==> src/rtl/exec_controller_if.sv <==
// Signal bundle between the uPC bring-up harness and exec_controller: buttons, PC/breakpoint in,
// run-control status out.
interface exec_controller_if #(
  parameter int PC_W  = 8,
  parameter int CNT_W = 16
);
  logic             btn_run;
  logic             btn_step;
  logic             btn_halt;
  logic [PC_W-1:0]  pc_count;
  logic [PC_W-1:0]  bp_addr;
  logic             bp_valid;
  logic             cpu_en;
  logic             halted;
  logic [1:0]       state;
  logic [CNT_W-1:0] instr_count;

  modport master (
    output btn_run, btn_step, btn_halt, pc_count, bp_addr, bp_valid,
    input  cpu_en, halted, state, instr_count
  );

  modport slave (
    input  btn_run, btn_step, btn_halt, pc_count, bp_addr, bp_valid,
    output cpu_en, halted, state, instr_count
  );
endinterface

==> src/rtl/exec_controller.sv <==
// Run/halt/single-step sequencer producing the uPC core clock enable from debounced buttons.
// Breakpoint support is compiled in only when EXEC_CTRL_BREAKPOINT_EN is defined.
module exec_controller #(
  parameter int PC_W            = 8,
  parameter int DEBOUNCE_CYCLES = 16000,
  parameter int CNT_W           = 16
) (
  input logic               CLK,
  input logic               reset,
  exec_controller_if.slave  bus
);

  typedef enum logic [1:0] {
    S_HALT = 2'd0,
    S_RUN  = 2'd1,
    S_STEP = 2'd2,
    S_BRK  = 2'd3
  } state_t;

  localparam int            DB_W   = $clog2(DEBOUNCE_CYCLES + 1);
  localparam logic [DB_W-1:0] DB_MAX = DB_W'(DEBOUNCE_CYCLES);

  // Button index: 0 = run, 1 = step, 2 = halt.
  logic [2:0]      raw;
  logic [2:0]      sync1, sync2;
  logic [2:0]      deb, deb_d;
  logic [DB_W-1:0] db_cnt [3];
  logic [2:0]      press;
  logic            halt_p, step_p, run_p;

  state_t          state_q, state_d;
  logic            cpu_en;
  logic            active;
  logic            hit;
  logic [CNT_W-1:0] instr_q;

  assign raw = {bus.btn_halt, bus.btn_step, bus.btn_run};

  // NOTE: sequential state uses non-blocking assignments so every register samples pre-edge values.
  // NOTE: the counter array is small control state, so it is reset like any other register.
  always_ff @(posedge CLK) begin
    if (reset) begin
      sync1 <= '0;
      sync2 <= '0;
      deb   <= '0;
      deb_d <= '0;
      for (int i = 0; i < 3; i++) db_cnt[i] <= '0;
    end else begin
      sync1 <= raw;
      sync2 <= sync1;
      deb_d <= deb;
      for (int i = 0; i < 3; i++) begin
        if (!sync2[i]) begin
          db_cnt[i] <= '0;
          deb[i]    <= 1'b0;
        end else begin
          if (db_cnt[i] != DB_MAX) db_cnt[i] <= db_cnt[i] + 1'b1;
          if (db_cnt[i] == DB_MAX) deb[i] <= 1'b1;
        end
      end
    end
  end

  assign press  = deb & ~deb_d;
  assign halt_p = press[2];
  assign step_p = press[1] & ~press[2];
  assign run_p  = press[0] & ~press[1] & ~press[2];

  assign active = (state_q == S_RUN) || (state_q == S_STEP);

`ifdef EXEC_CTRL_BREAKPOINT_EN
  logic skip;

  assign hit = active & bus.bp_valid & (bus.pc_count == bus.bp_addr) & ~skip;

  // skip lets the core execute the breakpoint instruction once after leaving BRK.
  always_ff @(posedge CLK) begin
    if (reset)                                   skip <= 1'b0;
    else if (state_q == S_BRK && state_d != S_BRK) skip <= 1'b1;
    else if (cpu_en)                             skip <= 1'b0;
  end
`else
  logic unused_bp;

  assign hit       = 1'b0;
  assign unused_bp = ^{bus.bp_valid, bus.bp_addr, bus.pc_count};
`endif

  always_ff @(posedge CLK) begin
    if (reset) state_q <= S_HALT;
    else       state_q <= state_d;
  end

  // NOTE: defaults first so no path through the case leaves an output unassigned (no latches).
  always_comb begin
    state_d = state_q;
    cpu_en  = 1'b0;
    case (state_q)
      S_HALT: begin
        if (halt_p)      state_d = S_HALT;
        else if (step_p) state_d = S_STEP;
        else if (run_p)  state_d = S_RUN;
      end
      S_RUN: begin
        cpu_en = ~hit;
        if (halt_p)   state_d = S_HALT;
        else if (hit) state_d = S_BRK;
      end
      S_STEP: begin
        cpu_en  = ~hit;
        state_d = hit ? S_BRK : S_HALT;
      end
      S_BRK: begin
        if (halt_p)      state_d = S_HALT;
        else if (step_p) state_d = S_STEP;
        else if (run_p)  state_d = S_RUN;
      end
      default: state_d = S_HALT;
    endcase
  end

  always_ff @(posedge CLK) begin
    if (reset)                         instr_q <= '0;
    else if (cpu_en && instr_q != '1) instr_q <= instr_q + 1'b1;
  end

  assign bus.cpu_en      = cpu_en;
  assign bus.halted      = (state_q == S_HALT) || (state_q == S_BRK);
  assign bus.state       = state_q;
  assign bus.instr_count = instr_q;

endmodule
==> src/flat_wrapper.sv <==
// flat-port wrapper written by rule: the top's interface ports become plain ports
module exec_controller_flat 
#(
  parameter int PC_W            = 8,
  parameter int DEBOUNCE_CYCLES = 16000,
  parameter int CNT_W           = 16
)
  (CLK, reset, bus_btn_run, bus_btn_step, bus_btn_halt, bus_pc_count, bus_bp_addr, bus_bp_valid, bus_cpu_en, bus_halted, bus_state, bus_instr_count);
  exec_controller_if #(.PC_W(PC_W), .CNT_W(CNT_W)) bus_i ();
  input logic CLK;
  input logic reset;
  input wire logic [$bits(bus_i.btn_run)-1:0] bus_btn_run;
  input wire logic [$bits(bus_i.btn_step)-1:0] bus_btn_step;
  input wire logic [$bits(bus_i.btn_halt)-1:0] bus_btn_halt;
  input wire logic [$bits(bus_i.pc_count)-1:0] bus_pc_count;
  input wire logic [$bits(bus_i.bp_addr)-1:0] bus_bp_addr;
  input wire logic [$bits(bus_i.bp_valid)-1:0] bus_bp_valid;
  output wire logic [$bits(bus_i.cpu_en)-1:0] bus_cpu_en;
  output wire logic [$bits(bus_i.halted)-1:0] bus_halted;
  output wire logic [$bits(bus_i.state)-1:0] bus_state;
  output wire logic [$bits(bus_i.instr_count)-1:0] bus_instr_count;
  assign bus_i.btn_run = bus_btn_run;
  assign bus_i.btn_step = bus_btn_step;
  assign bus_i.btn_halt = bus_btn_halt;
  assign bus_i.pc_count = bus_pc_count;
  assign bus_i.bp_addr = bus_bp_addr;
  assign bus_i.bp_valid = bus_bp_valid;
  assign bus_cpu_en = bus_i.cpu_en;
  assign bus_halted = bus_i.halted;
  assign bus_state = bus_i.state;
  assign bus_instr_count = bus_i.instr_count;
  exec_controller #(.PC_W(PC_W), .DEBOUNCE_CYCLES(DEBOUNCE_CYCLES), .CNT_W(CNT_W)) u_core (.CLK(CLK), .reset(reset), .bus(bus_i));
endmodule
==> config.mk <==
export PLATFORM = asap7
export DESIGN_NAME = exec_controller_flat
export DESIGN_NICKNAME = d
export VERILOG_FILES = /design/src/rtl/exec_controller_if.sv /design/src/rtl/exec_controller.sv /design/src/flat_wrapper.sv
export SDC_FILE = /design/constraint.sdc
export NUM_CORES = 1
export LEC_CHECK = 0
export CAP_MARGIN = 5
export CELL_PAD_IN_SITES_DETAIL_PLACEMENT = 0
export CELL_PAD_IN_SITES_GLOBAL_PLACEMENT = 2
export CORE_ASPECT_RATIO = 0.75
export CORE_UTILIZATION = 42
export CORNER = BC
export CTS_CLUSTER_DIAMETER = 20
export DETAILED_ROUTE_END_ITERATION = 6
export DONT_BUFFER_PORTS = 1
export PLACE_DENSITY = 0.79
export SLEW_MARGIN = 20
export SYNTH_ARGS = -nofsm -noshare
export SYNTH_HDL_FRONTEND = slang
export SYNTH_SLANG_ARGS = --single-unit
export TNS_END_PERCENT = 100
==> constraint.sdc <==
# times in ps, capacitances in fF
create_clock -name CLK -period 260 [get_ports CLK]
set_input_delay 26 -clock CLK [delete_from_list [all_inputs] [get_ports CLK]]
set_output_delay 26 -clock CLK [all_outputs]
set_load 1 [all_outputs]
==> reports/qor.txt, run 1 <==
Outcome: completed
Leak pwr: 30.0 nW
Synth Warn #: 1
Core area: 108 sq um
Area contributors post-synth: DFFHQNx1, AND3x1, NAND2x1, OR4x1, OR3x1
GRT M4 Usage: 0.0368
Power density cells: 15600 mW/mm^2
Final period util: 0.812
Worst path max stage delay: 58 ps
Port Buffer Count: 0
Detail Route Antenna Nets: 0
TritonCTS clock tree: done
Top FF cell, synth: DFFHQNx1
Post-synthesis net count: 364
Synth area leader: DFFHQNx1
Clk pwr share: 0.444
Clk Latency, worst-skew pair: 47 ps
Clock sinks: 72
Starting density of the core: 0.433
Placed cells: 398
M3 Use GR: 0.102
Crit path required time: 300 ps
R2r worst-path depth: 4
Cells on Worst Hold Path: 2
Most used cell, CP: OR4x2
Register area: 21.0 sq um
Minimum clock period: 211 ps
Share of the synthesized area in the top cell type: 0.448
CTS root buffer: BUFx4
Register bit total from synthesis: 72
Clock Skews: 2.86 ps
Layout cell share with drive strength beyond 1: 0.231
Mapped Area: 46.9 sq um
Busiest layer in global routing: M2
Setup crit end kind: flip-flop
Crit Path Max Fanout: 16
Cell count after synthesis: 342
Slew at the pin closest to its max-slew limit: 85.1 ps
Layout Cells excl Fill: 425
# Max-Cap Violations: 0
GR M2 Demand/Resource: 0.154
Die Height: 11.1 microns
Slowest CP cell: OR4x2
Post-route setup TNS: 0 ps
Detailed Route Iter0 Violations: 51
Worst Path Arrival: 251 ps
P_int: 0.000623 W
First-pass GRT wire length: 1.25 mm
WS Path Type: flip-flop to flip-flop
Clk pin slew, worst setup/hold paths: 18 ps
Switching power: 0.000169 W
Number of global-route vias before repair: 2648
Avg Cell Area, Syn: 0.137 sq um
Final net count: 377
Sequential Power Share: 0.532
Hold Vio Cnt, Final: 0
M4 wire len: 55 microns
Max VDD drop: 5.37 mV
# DRC: 0
Rel. slew slack: 0.734
Layout area overhead: 8.46%
Worst Setup Start Kind: flip-flop
DR vias/cell: 6.85
Fin. max-slew vios: 0
DR WL/cell: 1.79 microns
Share of flip-flops with an asynchronous set or reset: 0
Ports: 42
Routed WL: 761 microns
Yosys cell types: 31
Fillers: 543
Worst-path cell chain: OR4x2 -> OR4x2 -> NAND3x2 -> AND3x2
Sequential cell area fraction in the yosys report: 0.448
Routability cong.: 0.508
# rows: 33
Dpl hpwl: 504 microns
Largest net degree at the start of global routing: 17
TritonRoute pass-1 iters: 2
RSZ-0062 raised after global routing: false
M2 Routed Length: 360 microns
Setup-failing EPs final: 0
Area of the multi-input gates: 23.5 sq um
Combinational power share: 0.024
Clock buffer count from CTS: 9
CTS H-tree lvls: 3
Worst hold path type: primary input to flip-flop
Global route overflow: 0
Chip Width: 14.2 microns
Switch share: 0.213
Die area: 158 sq um
Routed wl M3: 321 microns
Overall Global Routing Usage: 0.0625
Clock Tree Buf Depth: 2
Fmax: 4740 MHz
Vias: 2911
Antenna diodes: 0
[state kept, by name, indices dropped and copies added (netlist names)]
| name | count |
|---|---|
| u_core.db_cnt | 42 |
| u_core.bus.instr_count | 16 |
| u_core.deb | 3 |
| u_core.deb_d | 3 |
| u_core.sync1 | 3 |
| u_core.sync2 | 3 |
| u_core.bus.state | 2 |
[through the flow]
| step | util | setup WS [ps] | total power, W | instance area [sq um] | hold slack (ps) |
|---|---|---|---|---|---|
| 2_1_floorplan | - | 63.7 | 0.000451 | 46.9 | 28.2 |
| 3_3_place_gp | 0.442 | 47.4 | 0.000450 | 47.9 | 22.7 |
| 3_5_place_dp | 0.442 | 47.5 | 0.000450 | 47.9 | 23.2 |
| 4_1_cts | 0.467 | 50.9 | 0.000796 | 50.6 | 0.269 |
| 5_1_grt | 0.469 | 43.4 | 0.000810 | 50.8 | 2.70 |
| 6_report | 0.469 | 49.0 | 0.000792 | 50.8 | 4.65 |
[critical path: cells and delay by family (launching register included)]
kind	cells	cell delay, ps
flops	1	50
simple gates	4	148
[synth_stat cells (7+ instances only)]
cell,instances
DFFHQNx1,72
AND2x2,18
AND3x1,33
INVx1,33
AOI21x1,7
NOR2x1,20
OAI21x1,13
OR3x1,22
AO21x1,14
OR4x1,19
NAND2x1,24
XOR2x2,10
BUFx2,8
[power groups by stage]
stage                logic, W  clock network [W]  registers (W)
detailed placement  0.0000132                  0       0.000437
global route        0.0000203           0.000370       0.000420
finish              0.0000193           0.000351       0.000421
floorplan           0.0000150                  0       0.000436
global placement    0.0000133                  0       0.000437
CTS                 0.0000184           0.000357       0.000421
[area by class of cell]
class | instances | area share
multi-input cells | 227 | 0.462
flip-flops and latches | 72 | 0.413
well taps | 66 | 0.0379
clock buffers | 13 | 0.0373
inverters | 33 | 0.0284
repair buffers | 12 | 0.0172
clock inverters | 2 | 0.00402
[layout by cell type (no fill, tap or decap), drive strengths merged, types with 2 or more instances in the layout]
cell,synthesis,layout
AND3,35,35
OR4,22,22
NOR2,20,20
OR2,7,7
DFFHQN,72,72
NAND2,24,24
AND4,4,4
BUF,10,25
OAI21,13,13
AOI21,7,7
INV,33,35
AO31,2,2
OA21,5,5
OA211,5,5
OR3,22,22
NAND3,4,4
AND5,4,4
OR5,5,5
AO21,14,14
XOR2,10,10
AND2,18,18
NOR3,3,3
[repair_timing]
item,in CTS,in global routing
setup buffers,0,0
hold buffers,9,3
setup endpoints to repair,0,0
hold endpoints to repair,24,3
gates resized for setup,0,0
[final timing paths]
path,slack [ps],to,startpoint
worst max-delay path,49,u_core.bus.instr_count[1]$_SDFFE_PP0P_,u_core.bus.instr_count[12]$_SDFFE_PP0P_
worst min-delay path,5,u_core.db_cnt[2][5]$_SDFFCE_PN0P_,reset
worst max register to register,49,u_core.bus.instr_count[1]$_SDFFE_PP0P_,u_core.bus.instr_count[12]$_SDFFE_PP0P_
worst min register to register,34,u_core.sync2[1]$_SDFF_PP0_,u_core.sync1[1]$_SDFF_PP0_
[cells by family (layout without fill, tap and decap cells)]
| group | Yosys count | in the layout | synth area share |
|---|---|---|---|
| compound gates | 48 | 48 | 0.118 |
| xor+xnor | 11 | 11 | 0.0376 |
| buf+inv | 43 | 60 | 0.0507 |
| flops | 72 | 72 | 0.448 |
| simple gates | 168 | 168 | 0.346 |
[layer usage]
metal | up-vias | part of all wire
M7 | - | 0
M6 | 0 | 0
M5 | 0 | 0.032
M4 | 28 | 0.072
M3 | 100 | 0.42
M2 | 1574 | 0.47
M1 | 1209 | -
No activity file was read; power rests on OpenSTA's default activity.
==> run 2, diff against run 1 <==
==> constraint.sdc (replaced) <==
# times in ps, capacitances in fF
create_clock -name CLK -period 221 [get_ports CLK]
set_input_delay 22.1 -clock CLK [delete_from_list [all_inputs] [get_ports CLK]]
set_output_delay 22.1 -clock CLK [all_outputs]
set_load 1 [all_outputs]
==> run 2 against run 1 <==
Effect of this change: combinational power rose by 32%; utilization grew 1.4 points; register-to-register slack worse by 29 ps; sequential share of layout area down 1.2 points; cell count is 4.7% higher; die area unchanged; global-route usage about the same; largest cell class unchanged; first-iteration DRC count fell by 7.8%; sequential power is 17% higher; largest power group unchanged; hold slack worse by 3.5 ps.
==> reports/qor.txt, run 2 (synthesis results as in run 1) <==
Outcome: completed
Slowest CP cell: OR4x2
Clk pin slew, worst setup/hold paths: 19 ps
CTS root buffer: BUFx4
First-pass GRT wire length: 1.26 mm
WHS Endpoint: u_core.bus.instr_count[14]$_SDFFE_PP0P_
Port Buffer Count: 0
Worst-path cell chain: OR4x1 -> OR4x2 -> NAND3x2 -> AND3x2
DR vias/cell: 6.84
Crit path required time: 260 ps
Minimum clock period: 201 ps
Power density cells: 17300 mW/mm^2
Ports: 42
Hold Path Origin: reset
Clk Latency, worst-skew pair: 48 ps
Layout area overhead: 11.7%
Rel. slew slack: 0.740
Vias: 3042
Die Height: 11.1 microns
Routed WL: 756 microns
RSZ-0062 raised after global routing: false
# DRC: 0
Largest net degree at the start of global routing: 17
Worst hold path type: primary input to flip-flop
Worst path max stage delay: 58 ps
CTS H-tree lvls: 3
Global route overflow: 0
Final net count: 396
Post-route setup TNS: 0 ps
Critical path's top delay family: simple AND/OR/NAND/NOR gates
Hold Vio Cnt, Final: 0
Post-cts resize count: 0
Setup-failing EPs final: 0
Antenna diodes: 0
Reg-to-Reg End: u_core.bus.instr_count[1]$_SDFFE_PP0P_
Worst Path Arrival: 241 ps
Detail Route Antenna Nets: 0
# rows: 33
M3 Use GR: 0.107
Placed cells: 416
Crit Path Max Fanout: 16
Biggest register: u_core.db_cnt
Detailed Route Iter0 Violations: 47
Max VDD drop: 4.14 mV
TritonCTS clock tree: done
Post-route cell area: 52.4 sq um
Hold-fix buffer count after cts: 12
TritonRoute pass-1 iters: 4
Max reg flops: 42
Clock buffer count from CTS: 9
Overall Global Routing Usage: 0.0623
Crit path buf inv count: 0
Core area: 108 sq um
Clock Skews: 3.79 ps
Final period util: 0.911
Clock sinks: 72
# Max-Cap Violations: 0
R2r worst-path depth: 4
RR Startpoint: u_core.bus.instr_count[11]$_SDFFE_PP0P_
Cells on Worst Hold Path: 2
Post-DP Area: 49.4 sq um
Leak pwr: 32.6 nW
Chip Width: 14.2 microns
Layout Cells excl Fill: 445
WS Path Type: flip-flop to flip-flop
Busiest layer in global routing: M2
Dpl hpwl: 520 microns
Routability cong.: 0.514
GR M2 Demand/Resource: 0.155
Die area: 158 sq um
Slew at the pin closest to its max-slew limit: 83.3 ps
Fillers: 530
DR WL/cell: 1.70 microns
R2R setup slack: 20 ps
Commonest non-fill, non-tap cells in the layout: DFFHQNx1, INVx1, AND3x1
Commonest non-fill, non-tap cell in the layout: DFFHQNx1
Layout cell share with drive strength beyond 1: 0.272
Fin. max-slew vios: 0
Worst Setup Start Kind: flip-flop
Fmax: 4960 MHz
Setup crit end kind: flip-flop
GRT M4 Usage: 0.0281
# Post-CTS Setup Buffers: 0
Clock Tree Buf Depth: 2
Number of global-route vias before repair: 2792
Starting density of the core: 0.433
-- run 2: how the worst max path moves through the flow --
stage | start | endpoint | cells after the start
2_1_floorplan | u_core.bus.instr_count[2]$_SDFFE_PP0P_ | u_core.bus.instr_count[1]$_SDFFE_PP0P_ | 5
3_3_place_gp | u_core.bus.instr_count[11]$_SDFFE_PP0P_ | u_core.bus.instr_count[1]$_SDFFE_PP0P_ | 4
3_5_place_dp | u_core.bus.instr_count[11]$_SDFFE_PP0P_ | u_core.bus.instr_count[1]$_SDFFE_PP0P_ | 4
4_1_cts | u_core.bus.instr_count[11]$_SDFFE_PP0P_ | u_core.bus.instr_count[1]$_SDFFE_PP0P_ | 4
5_1_grt | u_core.bus.instr_count[11]$_SDFFE_PP0P_ | u_core.bus.instr_count[1]$_SDFFE_PP0P_ | 4
6_report | u_core.bus.instr_count[11]$_SDFFE_PP0P_ | u_core.bus.instr_count[1]$_SDFFE_PP0P_ | 4
-- run 2: final cells by class --
class	instances	area (sq um)	area share
tap	66	1.92	0.0368
timing repair buffer	31	2.52	0.0482
sequential	72	21.0	0.401
inverter	33	1.44	0.0276
multi-input combinational	227	23.5	0.449
clock buffer	13	1.74	0.0331
clock inverter	3	0.248	0.00473
-- run 2: through the flow --
step,hold slack [ps],worst slack [ps],utilization,total power [W]
after global routing,1.07,15.9,0.484,0.000928
after floorplan,24.3,24.7,-,0.000531
after detailed placement,18.9,18.9,0.457,0.000530
after global placement,18.8,18.6,0.457,0.000530
after CTS,0.104,22.1,0.483,0.000912
final,1.13,19.6,0.484,0.000905
-- run 2: where the power goes --
group	switching, W	internal, W	leakage (nW)
sequential	0.00000188	0.000492	11.9
clock	0.000179	0.000207	1.64
combinational	0.0000145	0.0000109	19.1
-- run 2: layer usage --
metal  part of all wire  routed length (microns)
M7                    0                        0
M6                    0                        0
M5                0.029                       22
M4                0.066                       50
M3                 0.42                      316
M2                 0.49                      368
==> run 3, diff against run 2 <==
==> constraint.sdc (replaced) <==
# times in ps, capacitances in fF
create_clock -name CLK -period 230 [get_ports CLK]
set_input_delay 23 -clock CLK [delete_from_list [all_inputs] [get_ports CLK]]
set_output_delay 23 -clock CLK [all_outputs]
set_load 1 [all_outputs]
==> run 3 against run 2 <==
Effect of this change: non-clock buffer count shrank 8; critical path depth did not move; hold slack lost 0.080 ps; clock power is 2% higher; flip-flop and latch count unchanged; critical endpoint unchanged; utilization decreased by 0.51 points; cell area fell by 1.1%; power is 1.3% lower; cell count is 1.8% lower; largest cell class unchanged.
==> reports/qor.txt, run 3 (synthesis results as in run 1) <==
# rows: 33
Max VDD drop: 3.49 mV
Routability cong.: 0.528
CTS root buffer: BUFx4
WS Path Type: flip-flop to flip-flop
Post-cts resize count: 0
Crit path buf inv count: 0
Fmax: 4880 MHz
Worst Path Arrival: 244 ps
Detailed Route Iter0 Violations: 60
Largest net degree at the start of global routing: 17
# DRC: 0
Biggest register: u_core.db_cnt
Worst hold path type: primary input to flip-flop
Slew at the pin closest to its max-slew limit: 81.0 ps
R2R setup slack: 25 ps
Commonest non-fill, non-tap cells in the layout: DFFHQNx1, INVx1, AND3x1
Max reg flops: 42
Power density cells: 17300 mW/mm^2
Reg-to-Reg End: u_core.bus.instr_count[1]$_SDFFE_PP0P_
Final period util: 0.890
Die Height: 11.1 microns
Clock Skews: 2.74 ps
Final net count: 388
Starting density of the core: 0.433
Minimum clock period: 205 ps
# Max-Cap Violations: 0
Post-route setup TNS: 0 ps
Routed WL: 760 microns
Ports: 42
Crit Path Max Fanout: 16
Leak pwr: 31.6 nW
Clk Latency, worst-skew pair: 47 ps
Setup crit end kind: flip-flop
Worst path max stage delay: 58 ps
Layout Cells excl Fill: 437
RR Startpoint: u_core.bus.instr_count[14]$_SDFFE_PP0P_
Global route overflow: 0
Layout area overhead: 10.5%
Detail Route Antenna Nets: 0
Crit path required time: 270 ps
Hold Vio Cnt, Final: 0
Dpl hpwl: 513 microns
Post-layout power: 0.000894 W
Critical path's top delay family: simple AND/OR/NAND/NOR gates
RSZ-0062 raised after global routing: false
Commonest non-fill, non-tap cell in the layout: DFFHQNx1
Hold-fix buffer count after cts: 12
Slowest CP cell: OR4x2
Clock Tree Buf Depth: 2
Chip Width: 14.2 microns
TritonCTS clock tree: done
DR WL/cell: 1.74 microns
Die area: 158 sq um
Clk pin slew, worst setup/hold paths: 17 ps
Most used cell, CP: OR4x2
Antenna diodes: 0
R2r worst-path depth: 4
Clock sinks: 72
CTS H-tree lvls: 3
Vias: 2988
# Post-CTS Setup Buffers: 0
Worst Setup Start Kind: flip-flop
Fillers: 541
Port Buffer Count: 0
Placed cells: 409
Layout cell share with drive strength beyond 1: 0.256
DR vias/cell: 6.84
Worst setup startpoint: u_core.bus.instr_count[14]$_SDFFE_PP0P_
Rel. slew slack: 0.747
Setup-failing EPs final: 0
First-pass GRT wire length: 1.27 mm
Worst-path cell chain: OR4x2 -> OR4x2 -> NAND3x2 -> AND3x2
CP endpoint: u_core.bus.instr_count[1]$_SDFFE_PP0P_
Overall Global Routing Usage: 0.0629
Fin. max-slew vios: 0
Clock buffer count from CTS: 9
Number of global-route vias before repair: 2756
Core area: 108 sq um
TritonRoute pass-1 iters: 4
Outcome: completed
Stages on worst setup path: 4
==> run 3: cell types whose count changed in the layout (fill, tap and decap cells not counted) <==
| cell | delta |
|---|---|
| INVx5 | -1 |
| BUFx24 | -1 |
| BUFx4f | +1 |
| BUFx2 | -1 |
| BUFx3 | -7 |
| BUFx12 | +3 |
| INVx3 | -2 |
==> run 3: where the power goes <==
part           leakage, nW  switching, W  internal, W
clock                 1.77      0.000164     0.000231
combinational         18.0     0.0000134   0.00000994
sequential            11.9    0.00000203     0.000473
total                 31.6      0.000179     0.000714
==> run 3: worst min-delay path by stage <==
stage / startpoint / to / slack [ps] / depth (start not counted)
after global routing: reset / u_core.db_cnt[2][5]$_SDFFCE_PN0P_ / 0.8 / 2
final: reset / u_core.db_cnt[2][5]$_SDFFCE_PN0P_ / 1 / 2
after detailed placement: reset / u_core.sync2[1]$_SDFF_PP0_ / 20 / 1
after floorplan: bus_btn_run / u_core.sync1[0]$_SDFF_PP0_ / 25 / 1
after CTS: reset / u_core.db_cnt[2][5]$_SDFFCE_PN0P_ / 0.2 / 2
after global placement: reset / u_core.sync2[1]$_SDFF_PP0_ / 20 / 1
==> run 3: routing by layer <==
layer / wire, microns / GRT usage / vias up
M5: 22 / 0.0174 / 0
M2: 361 / 0.154 / 1636
M1: - / - / 1232
M6: 0 / 0 / 0
M7: 0 / 0 / -
M4: 45 / 0.0287 / 30
M3: 331 / 0.110 / 90
==> run 3: layout make-up <==
| class | instances | area [sq um] | share of cell area |
|---|---|---|---|
| inverter | 33 | 1.44 | 0.0279 |
| clock buffer | 16 | 2.11 | 0.0408 |
| tap | 66 | 1.92 | 0.0372 |
| multi-input combinational | 227 | 23.5 | 0.453 |
| sequential | 72 | 21.0 | 0.405 |
| timing repair buffer | 23 | 1.84 | 0.0355 |
==> run 3: metrics by stage <==
stage               worst slack, ps  cell area (sq um)   util  hold WS, ps
floorplan                      33.7               46.9      -         25.2
global placement               24.4               48.8  0.451         19.8
detailed placement             24.1               48.8  0.451         19.8
CTS                            27.0               51.8  0.479        0.241
global route                   19.5               51.8  0.479        0.764
finish                         25.3               51.8  0.479         1.05
